<file path="src/rtl/ele_motion_ctrl.sv">
// Elevator run controller: sequences floor travel, door dwell and direction
// reversal for a 4-storey car, driven by the registered request vector.
module ele_motion_ctrl #(
    parameter int MOVE_TICKS = 64,
    parameter int DOOR_TICKS = 96
) (
    input  logic       clk,
    input  logic       rst_n,
    input  logic [3:0] allReq,
    input  logic       up_need,
    input  logic       down_need,
    output logic [3:0] position,
    output logic [1:0] ud_mode,
    output logic [1:0] floor_num,
    output logic       door_open,
    output logic       moving
);

    typedef enum logic [1:0] {IDLE, MOVE_UP, MOVE_DOWN, DOOR} state_t;

    localparam logic [7:0] MOVE_LAST = 8'(MOVE_TICKS - 1);
    localparam logic [7:0] DOOR_LAST = 8'(DOOR_TICKS - 1);

    state_t     state_q, state_d;
    logic [3:0] pos_q, pos_d;
    logic [7:0] cnt_q, cnt_d;
    logic       dir_up_q, dir_up_d;
    logic [1:0] ud_q, ud_d;
    logic [1:0] floor_q, floor_d;
    logic       door_q, door_d;
    logic       moving_q, moving_d;
    logic       here, above, below;

    function automatic logic req_above(input logic [3:0] req, input logic [3:0] pos);
        logic [3:0] mask;
        mask = 4'(pos << 1) - 4'd1;
        return |(req & ~mask);
    endfunction

    function automatic logic req_below(input logic [3:0] req, input logic [3:0] pos);
        return |(req & (pos - 4'd1));
    endfunction

    function automatic logic [1:0] encode(input logic [3:0] pos);
        case (pos)
            4'b0010: return 2'd1;
            4'b0100: return 2'd2;
            4'b1000: return 2'd3;
            default: return 2'd0;
        endcase
    endfunction

    assign here  = |(allReq & pos_q);
    assign above = req_above(allReq, pos_q);
    assign below = req_below(allReq, pos_q);

    always_comb begin
        state_d  = state_q;
        pos_d    = pos_q;
        cnt_d    = cnt_q;
        dir_up_d = dir_up_q;
        unique case (state_q)
            IDLE: begin
                cnt_d = 8'd0;
                if (here) begin
                    state_d = DOOR;
                end else if (up_need && above) begin
                    state_d  = MOVE_UP;
                    dir_up_d = 1'b1;
                end else if (down_need && below) begin
                    state_d  = MOVE_DOWN;
                    dir_up_d = 1'b0;
                end
            end
            MOVE_UP: begin
                if (pos_q[3]) begin
                    state_d = IDLE;
                    cnt_d   = 8'd0;
                end else if (cnt_q == MOVE_LAST) begin
                    // Arrival is judged at the new floor against the live requests.
                    pos_d = pos_q << 1;
                    cnt_d = 8'd0;
                    if (|(allReq & pos_d))
                        state_d = DOOR;
                    else if (pos_d[3] || !req_above(allReq, pos_d))
                        state_d = IDLE;
                end else begin
                    cnt_d = cnt_q + 8'd1;
                end
            end
            MOVE_DOWN: begin
                if (pos_q[0]) begin
                    state_d = IDLE;
                    cnt_d   = 8'd0;
                end else if (cnt_q == MOVE_LAST) begin
                    pos_d = pos_q >> 1;
                    cnt_d = 8'd0;
                    if (|(allReq & pos_d))
                        state_d = DOOR;
                    else if (pos_d[0] || !req_below(allReq, pos_d))
                        state_d = IDLE;
                end else begin
                    cnt_d = cnt_q + 8'd1;
                end
            end
            DOOR: begin
                if (here) begin
                    cnt_d = 8'd0;
                end else if (cnt_q == DOOR_LAST) begin
                    // Keep going the way we came; reverse only when that side is empty.
                    cnt_d = 8'd0;
                    if (above && (dir_up_q || !below)) begin
                        state_d  = MOVE_UP;
                        dir_up_d = 1'b1;
                    end else if (below) begin
                        state_d  = MOVE_DOWN;
                        dir_up_d = 1'b0;
                    end else begin
                        state_d = IDLE;
                    end
                end else begin
                    cnt_d = cnt_q + 8'd1;
                end
            end
        endcase
    end

    always_comb begin
        ud_d     = 2'b00;
        door_d   = 1'b0;
        moving_d = 1'b0;
        floor_d  = encode(pos_d);
        unique case (state_d)
            MOVE_UP: begin
                ud_d     = 2'b01;
                moving_d = 1'b1;
            end
            MOVE_DOWN: begin
                ud_d     = 2'b10;
                moving_d = 1'b1;
            end
            DOOR: begin
                door_d = 1'b1;
                if (dir_up_d)
                    ud_d = req_above(allReq, pos_d) ? 2'b01 : 2'b00;
                else
                    ud_d = req_below(allReq, pos_d) ? 2'b10 : 2'b00;
            end
            IDLE: ud_d = 2'b00;
        endcase
    end

    always_ff @(posedge clk or negedge rst_n) begin
        if (!rst_n) begin
            state_q  <= IDLE;
            pos_q    <= 4'b0001;
            cnt_q    <= 8'd0;
            dir_up_q <= 1'b1;
            ud_q     <= 2'b00;
            floor_q  <= 2'd0;
            door_q   <= 1'b0;
            moving_q <= 1'b0;
        end else begin
            state_q  <= state_d;
            pos_q    <= pos_d;
            cnt_q    <= cnt_d;
            dir_up_q <= dir_up_d;
            ud_q     <= ud_d;
            floor_q  <= floor_d;
            door_q   <= door_d;
            moving_q <= moving_d;
        end
    end

    assign position  = pos_q;
    assign ud_mode   = ud_q;
    assign floor_num = floor_q;
    assign door_open = door_q;
    assign moving    = moving_q;

endmodule

</file>
<file path="config.mk">
export PLATFORM = ihp-sg13g2
export DESIGN_NAME = ele_motion_ctrl
export DESIGN_NICKNAME = d
export VERILOG_FILES = /design/src/rtl/ele_motion_ctrl.sv
export SDC_FILE = /design/constraint.sdc
export NUM_CORES = 1
export LEC_CHECK = 0
export ABC_CLOCK_PERIOD_IN_PS = 2300
export BUFFER_PORTS_ARGS = -buffer_cell sg13g2_buf_1
export CAP_MARGIN = 20
export CELL_PAD_IN_SITES_DETAIL_PLACEMENT = 2
export CELL_PAD_IN_SITES_GLOBAL_PLACEMENT = 2
export CORE_AREA = 18 18 114 93
export CTS_CLUSTER_SIZE = 8
export DETAILED_ROUTE_END_ITERATION = 6
export DIE_AREA = 0 0 132 111
export GPL_TIMING_DRIVEN = 0
export PLACE_DENSITY_LB_ADDON = 0.08
export SLEW_MARGIN = 20
export SYNTH_ARGS = -nofsm -noshare
export SYNTH_HDL_FRONTEND = slang
export SYNTH_SLANG_ARGS = --single-unit
</file>
<file path="constraint.sdc">
create_clock -name clk -period 2.3 [get_ports clk]
set_input_delay 0.115 -clock clk [delete_from_list [all_inputs] [get_ports clk]]
set_output_delay 0.115 -clock clk [all_outputs]
set_load 0.01 [all_outputs]
</file>
* After elaboration in Yosys (flattened, before gate mapping)
Cells that the tools add are included.
** Storage, ports and cells
- Register bits :: 21
- Input port bits :: 8
- Output and inout port bits :: 10
- Word-level logic and storage cells :: 101
** Operators by class
- $add $sub $neg :: 7
- Equal/unequal tests :: 11
- Muxes and demuxes :: 42
- Bitwise logic cells :: 12
- Reduce and logical (&&, ||, !) cells :: 21
** Operators with widths (number)
- $mux 8 :: 5
- $reduce_or 4->1 :: 9
- $mux 2 :: 17
- $and 4x4->4 :: 8
- $pmux 8 s4 :: 1
- $sub 4x1->4 const B :: 5
- $mux 4 :: 4
- $pmux 2 s4 :: 2
- $not 4->4 :: 3
- $mux 1 :: 10
- $add 8x1->8 const B :: 1
- $eq 2x2->1 const B :: 4
- $eq 8x6->1 const B :: 1
- $eq 8x7->1 const B :: 1
- $pmux 4 s2 :: 1
- $pmux 2 s3 :: 1
- $and 4x3->4 :: 1
- $eq 2x1->1 const B :: 2
- $eq 4x2->1 const B :: 1
- $eq 4x3->1 const B :: 1
- $eq 4x4->1 const B :: 1
- $logic_not 2->1 :: 2
- $sub 3x1->4 const B :: 1
- $logic_and 1x1->1 :: 3
- other kinds (4) :: 8

* Logic depth before layout (Yosys ltp)
Gate-level depths: netlist of run 1.
- Depth after elaboration :: 14
- Gate-level depth with buffers :: 10
- Mapped depth without buffers :: 9

* Worst setup path after synthesis of run 1
No wires, ideal clock.
- Path kind :: reg-to-reg
- Start :: register cnt_q[1]
- End :: register ud_q[0] (netlist: ud_mode[0])
- Setup time :: 0.124 ns
- Data arrival time :: 1.265 ns
- Required time :: 2.176 ns
- Slack :: 0.911 ns
- Cell stages (with the launch flop) :: 10
- Path buffers :: 1
- Clock period less this slack :: 1.389 ns
- Cells stage by stage :: dfrbpq_1 > nand4_1 > buf_4 > nor3_2 > a22oi_1 > nand3b_1 > xnor2_1 > o21ai_1 > nand2b_2 > a21oi_2
** On the way
- Longest elaborated chain between the ends :: 11
- Elaborated cells between the ends (all ways) :: 28
- Those cells by class :: 1 x add/sub; 5 x eq/ne; 18 x mux; 2 x bitwise; 2 x reduce/logical
** RTL lines
- start: declaration :: RTL line 26 : logic [7:0] cnt_q, cnt_d;
- start signal: assignment :: RTL line 166 : cnt_q <= cnt_d;
- $eq 8x6->1 :: RTL line 79, 95
- $mux 4, on equally long branches :: RTL line 95, 79
- $mux 4, on equally long branches :: RTL line 92, 76
- $pmux 4 s2 :: RTL line 62 : unique case (state_q)
- $sub 4x1->4 :: RTL line 36 : mask = 4'(pos << 1) - 4'd1;
- $not 4->4 :: RTL line 37 : return |(req & ~mask);
- $and 4x4->4 :: RTL line 37
- $reduce_or 4->1 :: RTL line 37
- $mux 1 :: RTL line 145 : ud_d = req_above(allReq, pos_d) ? 2'b01 : 2'b00;
- $mux 2 :: RTL line 144 : if (dir_up_d)
- $pmux 2 s4 * :: RTL line 133 : unique case (state_d)
- net ud_d[0] :: RTL line 28 : logic [1:0] ud_q, ud_d;
- end signal: assignment :: RTL line 168 : ud_q <= ud_d;
- end: declaration :: RTL line 28
The timed path passes the listed nets; every way through them passes the cells marked *.

* Worst setup path after layout of run 1
- Start :: register cnt_q[1]
- End :: register ud_q[1] (netlist: ud_mode[1])
** On the way
- Longest elaborated chain between the ends :: 10
- Elaborated cells between the ends (all ways) :: 27
- Those cells by class :: 1 x add/sub; 5 x eq/ne; 18 x mux; 1 x bitwise; 2 x reduce/logical
** RTL lines
- $eq 8x6->1 :: RTL line 79, 95
- $mux 4, on equally long branches :: RTL line 95, 79
- $mux 4, on equally long branches :: RTL line 92, 76
- $pmux 4 s2 :: RTL line 62
- $sub 4x1->4 :: RTL line 41 : return |(req & (pos - 4'd1));
- $and 4x4->4 :: RTL line 41
- $reduce_or 4->1 :: RTL line 41
- $mux 2 :: RTL line 147 : ud_d = req_below(allReq, pos_d) ? 2'b10 : 2'b00;
- $mux 2 :: RTL line 144
- $pmux 2 s4 * :: RTL line 133
- net ud_d[1] :: RTL line 28
Marked as above.

==> results by group, run 1 <==
Run status
  – Run status: complete, no violations

Floorplan
  – Die Ht: 111 um
  – Floorplan row count: 19
  – # IOs: 18
  – Die ar.: 14700 um2
  – N_taps: 0
  – Core area: 6860 um2
  – Initial Utilization: around 40%
  – DIE WIDTH: 132 um

Cells and area
  – Fin util: 44.4%
  – Most frequent cells in the layout: buf_1, nor2_1, dfrbpq_1, o21ai_1, inv_1
  – Layout area overhead: 10.6%
  – Nets: 237
  – Most common cell after layout, fill and taps aside: buf_1
  – Diodes inserted: 0
  – # fillers: 481
  – Share of layout cells above drive strength 1: under 10%

Critical path
  – Crit-path max FO: 8
  – Crit path from: cnt_q[1]$_DFF_PN0_
  – Critical Path End Type: register
  – CP required: 2.36 ns
  – FF-to-FF Start: cnt_q[1]$_DFF_PN0_
  – Critical-path top delay cell: a22oi_1
  – WS Path Type: register to register
  – CP max stage delay: 0.24 ns
  – Critical path arrival: 1.98 ns
  – CP delay by family, top: simple AND/OR/NAND/NOR gates
  – Startpoint Class: register
  – Cell breakdown of the critical path: nand4_1, buf_4, buf_1, nor3_2, a22oi_1, nand3b_1, xnor2_1, and2_1, o21ai_1, a21oi_1
  – Crit path buf inv count: 2

Global routing
  – Initial antenna violation count: 0
  – Most used routing layer in global routing: Metal2
  – Metal4 Resource Use GR: 0.327%
  – Metal2 GRT Util: ~15%
  – Pin count of the biggest net entering global routing: 9
  – Total Routing Usage GR: roughly 6.4%
  – First-pass GRT wire length: 10700 um
  – Metal3 Track Usage GR: a little over a tenth
  – Vias in the first global route: between 1500 and 2000
  – Grt total ovfl: 0

Routing
  – # DRC: 0
  – DR pass1 iterations: 4
  – WL per Instance: 28.5 um
  – DR iter-0 viols: 85
  – Via-to-Cell Ratio: around 6.5
  – Antenna viol nets, final: 0
  – Total number of vias: 1502
  – Drt total wl: 6540 um

Logic synthesis
  – Cells after Synth: 194
  – Sequential fraction of the synthesis area: between 30% and 40%
  – Synthesized Nets: roughly 200
  – #FFs+latches synth: 21
  – Synth Area per Inst: 14.2 um2
  – Synth top area share: ~37%
  – Mux contribution to synthesized area: less than 1%
  – Compound-cell area share of the yosys netlist: 18.1%
  – Top FF cell, synth: dfrbpq_1
  – Largest area contributor in the netlist: dfrbpq_1
  – Post-synthesis xor/xnor area fraction: 7.38%
  – Largest cells by area after synthesis: dfrbpq_1, o21ai_1, nor2_1
  – Simple-gate share of the synthesized area: just under 30%
  – Distinct cells, synth: 33
  – Post-Syn Area: 2750 um2
  – Synth warn: 1
  – Main combinational cell family by area after synthesis: simple AND/OR/NAND/NOR gates

STA
  – # setup viols final: 0
  – Setup TNS: 0 ns
  – Fin crit share: ~83%
  – Max Freq: 521 MHz
  – Layout Skew: about 0.0034 ns
  – Worst Slack Setup Final: 0.382 ns
  – Slew headroom: 86.1%
  – Final Max Tran Viols: 0
  – Min cycle time layout: 1.92 ns
  – Max-fanout violation count: 0
  – RSZ-0062 raised after global routing: false
  – Final hold vios: 0
  – Slew of the pin with the lowest slew margin: 0.349 ns

Clock network
  – Clk root buf: buf_4
  – Clk buf depth: 2
  – Clock Latency Late Sink: 0.19 ns
  – Clock transition at path regs: 0.05 ns
  – # hold bufs at CTS: 0
  – # resized after CTS: 0
  – TritonCTS clock tree: done
  – Post-CTS setup buffer count: 0
  – TritonCTS buffer count: 5
  – Htree depth: 2
  – CTS sink cnt: 21

Placed design
  – I/O Buffers: 16
  – Routability Congestion: slightly below 0.5
  – Setup slack at placement: 0.419 ns
  – HPWL after detailed placement: around 5300 um

Power and ir drop
  – Pwr Density: 274 nW/um2
  – Worst vdd ir: 0.00225 V
  – Total Power: 835 uW
  – LEAKAGE: between 200 and 250 nW

Min path
  – Hold Crit Class: input port to register
  – Hold wc startpoint: down_need

Run
  – Maxcap violations: 0
## where the power goes
| group | switching, mW | internal (mW) |
|---|---|---|
| logic | 0.0609 | 0.0414 |
| clock network | 0.0854 | 0.0841 |
| registers | 0.0225 | 0.540 |
| total | 0.169 | 0.666 |
## cell families after synthesis
kind of cell | after synthesis
AOI/OAI and AO/OA | 47
buffers and inverters | 24
muxes | 1
and+or+nand+nor | 87
DFF | 21
xor gates and xnor gates | 14
## worst register-to-register path, stage delays in order (launching register included)
cell and delay (ns):
dfrbpq_1 0.23, nand4_1 0.13, buf_4 0.11, buf_1 0.14
nor3_2 0.23, a22oi_1 0.24, nand3b_1 0.22, xnor2_1 0.19
and2_1 0.14, o21ai_1 0.07, a21oi_1 0.09
## layer usage
layer,share of wire (%),routed length [um]
Metal2,49,3190
Metal3,49,3180
Metal4,2.4,158
Metal5,0.21,14
## cell type report
class | instances | area [um2] | area share (%)
timing repair buffer | 28 | 203 | 6.67
clock inverter | 3 | 16.3 | 0.536
sequential | 21 | 1030 | 33.8
inverter | 13 | 70.8 | 2.32
buffer | 11 | 120 | 3.93
multi-input combinational | 149 | 1530 | 50.4
clock buffer | 5 | 72.6 | 2.38
## final timing paths
path | to | slack, ns | depth (start not counted)
worst max-delay path | ud_mode[1]$_DFF_PN0_ | 0.38 | 10
worst min-delay path | dir_up_q$_DFF_PN1_ | 0.26 | 4
worst max register to register | ud_mode[1]$_DFF_PN0_ | 0.38 | 10
worst min register to register | cnt_q[5]$_DFF_PN0_ | 0.32 | 2
max in group asynchronous | cnt_q[2]$_DFF_PN0_ | 1.68 | 3
min in group asynchronous | floor_num[1]$_DFF_PN0_ | 0.31 | 2
## Yosys cell counts, types with 6 or more instances
| master | number |
|---|---|
| a21oi_1 | 10 |
| a221oi_1 | 8 |
| dfrbpq_1 | 21 |
| inv_1 | 13 |
| nand2_1 | 13 |
| nand3_1 | 7 |
| nand3b_1 | 7 |
| nor2_1 | 22 |
| nor2b_1 | 8 |
| nor3_1 | 6 |
| o21ai_1 | 19 |
| xnor2_1 | 11 |
## stage by stage
step / instances / hold slack (ns) / cell area [um2]
after floorplan: 194 / 0.212 / 2750
after global placement: 210 / 0.299 / 2870
after detailed placement: 222 / 0.306 / 2960
after CTS: 230 / 0.262 / 3040
after global routing: 230 / 0.281 / 3040
final: 230 / 0.261 / 3040
## registers in the layout, summed over array words and instances (netlist names)
| register | count |
|---|---|
| moving | 1 |
| floor_num | 2 |
| ud_mode | 2 |
| state_q | 2 |
| door_open | 1 |
| cnt_q | 8 |
| dir_up_q | 1 |
| position | 4 |
Note: power is estimated with default switching activity, not from simulation.
==> inputs of run 2 (changes only) <==
Settings changed: ABC_AREA set to 1, ABC_CLOCK_PERIOD_IN_PS 2300 to 2000, CORE_AREA 18 18 114 93 to 18 18 117 95, DIE_AREA 0 0 132 111 to 0 0 135 113.
Clock period 2.3 ns to 2 ns, I/O delays scaled along.
==> run 2 against run 1 <==
Count of clock-buffer cells in the layout stayed put. Die area is 4.1% higher. Fmax is 9.0% higher. Non-clock buffer count is 12 lower. Power is 20% higher. Register-to-register slack worse by 0.14 ns. Critical endpoint unchanged. Largest power group unchanged.
==> results by group, run 2 <==
Logic synthesis
  – Synth top area share: 40.4% (+3.0 points)
  – Distinct cells, synth: 28 (-15%)
  – Cells after Synth: 196 (+1.0%)
  – Synth warn: 1 (unchanged)
  – Synthesized Nets: 204 (+0.99%)
  – Sequential fraction of the synthesis area: 40.4% (+3.0 points)
  – #FFs+latches synth: 21 (unchanged)
  – Largest cells by area after synthesis: dfrbpq_1, nand2_1, nor2_1
  – Synth Area per Inst: 13.0 um2 (-8.4%)
  – Most frequent cell after synthesis: nand2_1
  – Post-Syn Area: 2550 um2 (-7.4%)
  – Synth cell count leaders: nand2_1, inv_1, nor2_1
  – Top FF cell, synth: dfrbpq_1
  – Largest area contributor in the netlist: dfrbpq_1

Critical path
  – CP max stage delay: 0.21 ns (-0.03 ns)
  – Critical path arrival: 1.84 ns (-0.14 ns)
  – CP required: 2.08 ns (-0.28 ns)
  – Critical Path End Type: register
  – WS Path Type: register to register
  – Critical-path top delay cell: dfrbpq_1
  – Most used cell, CP: nand2_1
  – Crit-path max FO: 8 (unchanged)
  – Cell breakdown of the critical path: nand2_2, nor3_2, nand3_1, nor3_2, buf_2, nand2_2, nand2_1, nand2_1, nor2b_2, nand3_1, nand2_1, nand2_1, nand2_1, nand2_2, nand2_2, a21oi_2
  – Startpoint Class: register

Routing
  – DR iter-0 viols: 59 (-31%)
  – DR pass1 iterations: 3 (-1)
  – Antenna viol nets, final: 0 (unchanged)
  – WL Metal2: 2940 um (-7.8%)
  – Total number of vias: 1333 (-11%)
  – Via-to-Cell Ratio: 5.85 (-10%)
  – Metal4 WL post-DR: 13 um (-92%)
  – # DRC: 0 (unchanged)
  – Routed Metal3 length: 2610 um (-18%)
  – Drt total wl: 5560 um (-15%)
  – WL per Instance: 24.4 um (-14%)

Cells and area
  – Non-filler cells, final: 228 (-0.87%)
  – Layout area overhead: 10.5% (about the same)
  – Share of layout cells above drive strength 1: 14.5% (+5.8 points)
  – Max FFs per register: 8 (unchanged)
  – FF/Latch Area: 1030 um2 (unchanged)
  – Most frequent cells in the layout: nand2_1, inv_1, buf_1, nor2_1, dfrbpq_1
  – Multi-input gate area: 1330 um2 (-13%)
  – # fillers: 540 (+12%)
  – Nets: 235 (-0.84%)
  – Diodes inserted: 0 (unchanged)
  – Top reg by flops: cnt_q
  – Most common cell after layout, fill and taps aside: nand2_1

STA
  – # setup viols final: 0 (unchanged)
  – Layout Skew: 0.00397 ns (+0.000569 ns)
  – Max Freq: 568 MHz (+9.0%)
  – Final hold vios: 0 (unchanged)
  – Worst Slack Setup Final: 0.240 ns (-0.142 ns)
  – Min cycle time layout: 1.76 ns (-0.158 ns)
  – Max-fanout violation count: 0 (unchanged)
  – Slew headroom: 89.1% (+3.1 points)
  – RSZ-0062 raised after global routing: false
  – Setup TNS: 0 ns (unchanged)
  – Slew of the pin with the lowest slew margin: 0.273 ns (-0.0765 ns)
  – Fin crit share: 88.0% (+4.6 points)
  – Final Max Tran Viols: 0 (unchanged)
  – Final hold slack: 0.248 ns (-0.0128 ns)

Clock network
  – Clock Latency Late Sink: 0.19 ns (about the same)
  – TritonCTS clock tree: done
  – Htree depth: 2 (unchanged)
  – TritonCTS buffer count: 5 (unchanged)
  – Clock transition at path regs: 0.04 ns (about the same)
  – Clk root buf: buf_4
  – Clk buf depth: 2 (unchanged)
  – CTS sink cnt: 21 (unchanged)

Floorplan
  – Core area: 7440 um2 (+8.4%)
  – Initial Utilization: 34.2% (-5.9 points)
  – Die Ht: 113 um (+1.8%)
  – Floorplan row count: 20 (+1)
  – Die ar.: 15300 um2 (+4.1%)
  – N_taps: 0 (unchanged)
  – DIE WIDTH: 135 um (+2.3%)
  – # IOs: 18 (unchanged)

Power and ir drop
  – Worst vdd ir: 0.00328 V (+46%)
  – LEAKAGE: 291 nW (+20%)
  – Pwr Density: 356 nW/um2 (+30%)

Global routing
  – Initial antenna violation count: 0 (unchanged)
  – Grt total ovfl: 0 (unchanged)
  – Total Routing Usage GR: 5.34% (-1.1 points)
  – Pin count of the biggest net entering global routing: 9 (unchanged)
  – First-pass GRT wire length: 9080 um (-15%)
  – Vias in the first global route: 1492 (-12%)

Placed design
  – Routability Congestion: 0.491 (+0.86%)
  – Setup slack at placement: 0.117 ns (-0.302 ns)
  – I/O Buffers: 17 (+1)
  – DP Cell Count: 218 (-1.8%)
  – HPWL after detailed placement: 4610 um (-13%)

Min path
  – Hold Crit Class: input port to register

Run status
  – Run status: complete, no violations

Run
  – Maxcap violations: 0 (unchanged)
==> run 2: cell type report <==
class                      count  share of cell area (%)
sequential                    21                    36.5
buffer                         3                    1.29
inverter                      27                    5.41
clock buffer                   5                    2.58
timing repair buffer          24                    6.31
multi-input combinational    145                    47.3
clock inverter                 3                   0.580
==> run 2: worst max-delay path, delay by kind of cell, from the launching register on <==
kind / cells / cell delay, ns
AND/OR/NAND/NOR: 14 / 1.23
flip-flops: 1 / 0.21
buffers and inverters: 1 / 0.16
AO/OA/AOI/OAI: 1 / 0.05
==> run 2: through the flow <==
stage          area, um2  total power [mW]  utilization, %
2_1_floorplan       2550             0.762               -
3_3_place_gp        2670             0.804            35.9
3_5_place_dp        2710             0.815            36.4
4_1_cts             2800              1.01            37.6
5_1_grt             2820              1.05            37.9
6_report            2820              1.00            37.9
==> run 2: kinds of logic after synthesis <==
group	Yosys count	share of synthesized area (%)
simple gates	114	39.2
compound gates	27	10.8
xor+xnor	4	2.28
buf+inv	30	7.34
flops	21	40.4
==> run 2: routing by layer <==
layer   up-vias  share of wire [%]  global-route usage (%)
Metal5        -                  0                       0
Metal4        0               0.23                       0
Metal3        6                 47                    8.91
Metal2      613                 53                    12.9
Metal1      714                  -                       -
==> run 2: repair_timing <==
action                     CTS  global route
hold buffers                 0             0
setup buffers                0             2
resized for setup            0             3
setup endpoints to repair    0             3
==> run 2: worst paths after layout <==
| path | from | end | slack [ns] | depth (start not counted) |
|---|---|---|---|---|
| worst min-delay path | allReq[3] | ud_mode[1]$_DFF_PN0_ | 0.25 | 5 |
| min in group asynchronous | rst_n | door_open$_DFF_PN0_ | 0.32 | 2 |
| worst max-delay path | cnt_q[0]$_DFF_PN0_ | ud_mode[1]$_DFF_PN0_ | 0.24 | 16 |
| worst max register to register | cnt_q[0]$_DFF_PN0_ | ud_mode[1]$_DFF_PN0_ | 0.24 | 16 |
| worst min register to register | cnt_q[0]$_DFF_PN0_ | cnt_q[0]$_DFF_PN0_ | 0.30 | 1 |
| max in group asynchronous | rst_n | cnt_q[2]$_DFF_PN0_ | 1.40 | 3 |
==> run 2: power by group <==
group / switching, mW / total [mW] / internal, mW
logic: 0.0891 / 0.140 / 0.0505
clock network: 0.0995 / 0.196 / 0.0966
registers: 0.0236 / 0.667 / 0.644
==> inputs of run 3 (changes only) <==
Settings changed: CORE_AREA 18 18 117 95 to 18 18 115 94, CTS_BUF_LIST set to sg13g2_buf_2, DIE_AREA 0 0 135 113 to 0 0 133 112.
==> run 3 against run 2 <==
Sequential share of layout area is the same. Combinational power grew 4%. Sequential cell count is the same. Clock skew grew 0.014 ns. Fmax shrank 1.5%. Critical path type unchanged. Cell count grew 1.3%. Largest power group unchanged. Critical path depth is the same. Final area is the same. Non-clock buffer count grew 3. Die area shrank 2.4%.
==> results by group, run 3 (same netlist as run 2, synthesis figures left out) <==
STA
  – # setup viols final: 0 (unchanged)
  – Slew of the pin with the lowest slew margin: 0.280 ns (+0.00701 ns)
  – Setup TNS: 0 ns (unchanged)
  – Final hold vios: 0 (unchanged)
  – Min cycle time layout: 1.79 ns (+0.0269 ns)
  – Fin crit share: 89.4% (+1.3 points)
  – Slew headroom: 88.8% (-0.28 points)
  – Final Max Tran Viols: 0 (unchanged)
  – Layout Skew: 0.0184 ns (+0.0144 ns)
  – RSZ-0062 raised after global routing: false
  – Max-fanout violation count: 0 (unchanged)
  – Max Freq: 560 MHz (-1.5%)

Routing
  – DR iter-0 viols: 52 (-12%)
  – WL per Instance: 25.7 um (+5.5%)
  – DR pass1 iterations: 4 (+1)
  – Drt total wl: 5940 um (+6.9%)
  – Antenna viol nets, final: 0 (unchanged)
  – # DRC: 0 (unchanged)
  – Total number of vias: 1370 (+2.8%)
  – Via-to-Cell Ratio: 5.93 (+1.4%)

Min path
  – Hold wc startpoint: allReq[3]
  – Hold Crit Class: input port to register

Power and ir drop
  – Worst vdd ir: 0.00281 V (-14%)
  – LEAKAGE: 257 nW (-12%)
  – Pwr Density: 342 nW/um2 (-4.1%)

Placed design
  – Routability Congestion: 0.487 (-0.85%)
  – HPWL after detailed placement: 4890 um (+6.0%)
  – I/O Buffers: 17 (unchanged)
  – DP Cell Count: 218 (unchanged)
  – Placement Cell Area: 2710 um2 (unchanged)

Clock network
  – TritonCTS buffer count: 5 (unchanged)
  – Clk root buf: buf_2
  – TritonCTS clock tree: done
  – Htree depth: 2 (unchanged)
  – # hold bufs at CTS: 0 (unchanged)
  – CTS sink cnt: 21 (unchanged)
  – Clock transition at path regs: 0.06 ns (+0.02 ns)
  – Clock Latency Late Sink: 0.21 ns (+0.02 ns)
  – Clk buf depth: 2 (unchanged)

Critical path
  – Crit path from: cnt_q[0]$_DFF_PN0_
  – Crit-path max FO: 8 (unchanged)
  – CP required: 2.08 ns (about the same)
  – Critical path arrival: 1.87 ns (+0.03 ns)
  – Critical Path End Type: register
  – Startpoint Class: register
  – WS Path Type: register to register
  – FF-to-FF Start: cnt_q[0]$_DFF_PN0_

Floorplan
  – Floorplan row count: 19 (-5.0%)
  – N_taps: 0 (unchanged)
  – Initial Utilization: 36.8% (+2.5 points)
  – Core area: 6930 um2 (-6.9%)
  – # IOs: 18 (unchanged)
  – DIE WIDTH: 133 um (-1.5%)
  – Die ar.: 14900 um2 (-2.4%)
  – Die Ht: 112 um (-0.88%)

Global routing
  – Total Routing Usage GR: 5.88% (+0.54 points)
  – First-pass GRT wire length: 9920 um (+9.3%)
  – Grt total ovfl: 0 (unchanged)
  – Metal2 GRT Util: 14.5% (+1.6 points)
  – Vias in the first global route: 1558 (+4.4%)
  – Most used routing layer in global routing: Metal2
  – Metal3 Track Usage GR: 9.64% (+0.73 points)
  – Metal4 Resource Use GR: 0% (unchanged)
  – Initial antenna violation count: 0 (unchanged)
  – Pin count of the biggest net entering global routing: 9 (unchanged)

Run
  – Maxcap violations: 0 (unchanged)

Cells and area
  – Fin util: 40.6% (+2.8 points)
  – Most frequent cells in the layout: nand2_1, inv_1, buf_1, nor2_1, dfrbpq_1
  – Top reg by flops: cnt_q
  – Diodes inserted: 0 (unchanged)
  – Most common cell after layout, fill and taps aside: nand2_1
  – Nets: 238 (+1.3%)
  – Layout area overhead: 10.5% (unchanged)
  – Share of layout cells above drive strength 1: 14.7% (+0.24 points)
  – Final instance area: 2820 um2 (unchanged)
  – Non-filler cells, final: 231 (+1.3%)
  – Max FFs per register: 8 (unchanged)

Run status
  – Run status: complete, no violations
## run 3: changes by cell type in the layout (fill, tap and decap cells not counted)
cell,before,now
buf_2,2,7
buf_4,7,2
buf_1,23,26
nand2b_1,3,2
nand2b_2,1,2
## run 3: final timing paths
kind	to	slack, ns	cells past startpoint
max	ud_mode[1]$_DFF_PN0_	0.21	16
min reg2reg	cnt_q[0]$_DFF_PN0_	0.31	1
max reg2reg	ud_mode[1]$_DFF_PN0_	0.21	16
min in group asynchronous	position[1]$_DFF_PN0_	0.34	2
max in group asynchronous	cnt_q[1]$_DFF_PN0_	1.40	3
min	ud_mode[1]$_DFF_PN0_	0.26	5
## run 3: what timing repair did
item                                    4_1_cts  5_1_grt
endpoints found under the setup margin        1        5
pin swaps                                     1        1
resized for setup                             0        4
setup buffers                                 2        3
## run 3: power breakdown
group	switching (mW)	internal [mW]	total, mW
Clock	0.0986	0.0547	0.153
Combinational	0.0926	0.0520	0.145
Sequential	0.0247	0.639	0.664
## run 3: layout make-up
type,instances,area (um2)
inverter,27,152
clock inverter,3,16.3
buffer,3,36.3
sequential,21,1030
clock buffer,5,45.4
fill,512,4110
timing repair buffer,27,200
multi-input combinational,145,1340
## run 3: through the flow
stage	power [mW]	hold WS, ns	worst slack [ns]
floorplan	0.762	0.197	0.487
global placement	0.802	0.271	0.219
detailed placement	0.818	0.291	0.0481
CTS	0.971	0.251	0.0331
global route	1.01	0.282	0.00365
finish	0.962	0.260	0.213
## run 3: worst max-delay path: stages (launching register included)
cell and delay [ns]:
dfrbpq_1 0.22, nand2_2 0.08, nor3_2 0.14, nand3_1 0.19, nor3_2 0.14, buf_2 0.16
nand2_2 0.07, nand2_2 0.05, nand2_2 0.05, nor2b_2 0.10, nand3_1 0.13, nand2_1 0.07
nand2_1 0.06, nand2_1 0.05, nand2_2 0.07, nand2_2 0.04, a21oi_2 0.05
## run 3: per-layer routing
metal	wire length (um)	vias up	part of all wire (%)
Metal5	0	-	0
Metal4	68	0	1.1
Metal3	2710	12	46
Metal2	3160	639	53
Metal1	-	719	-
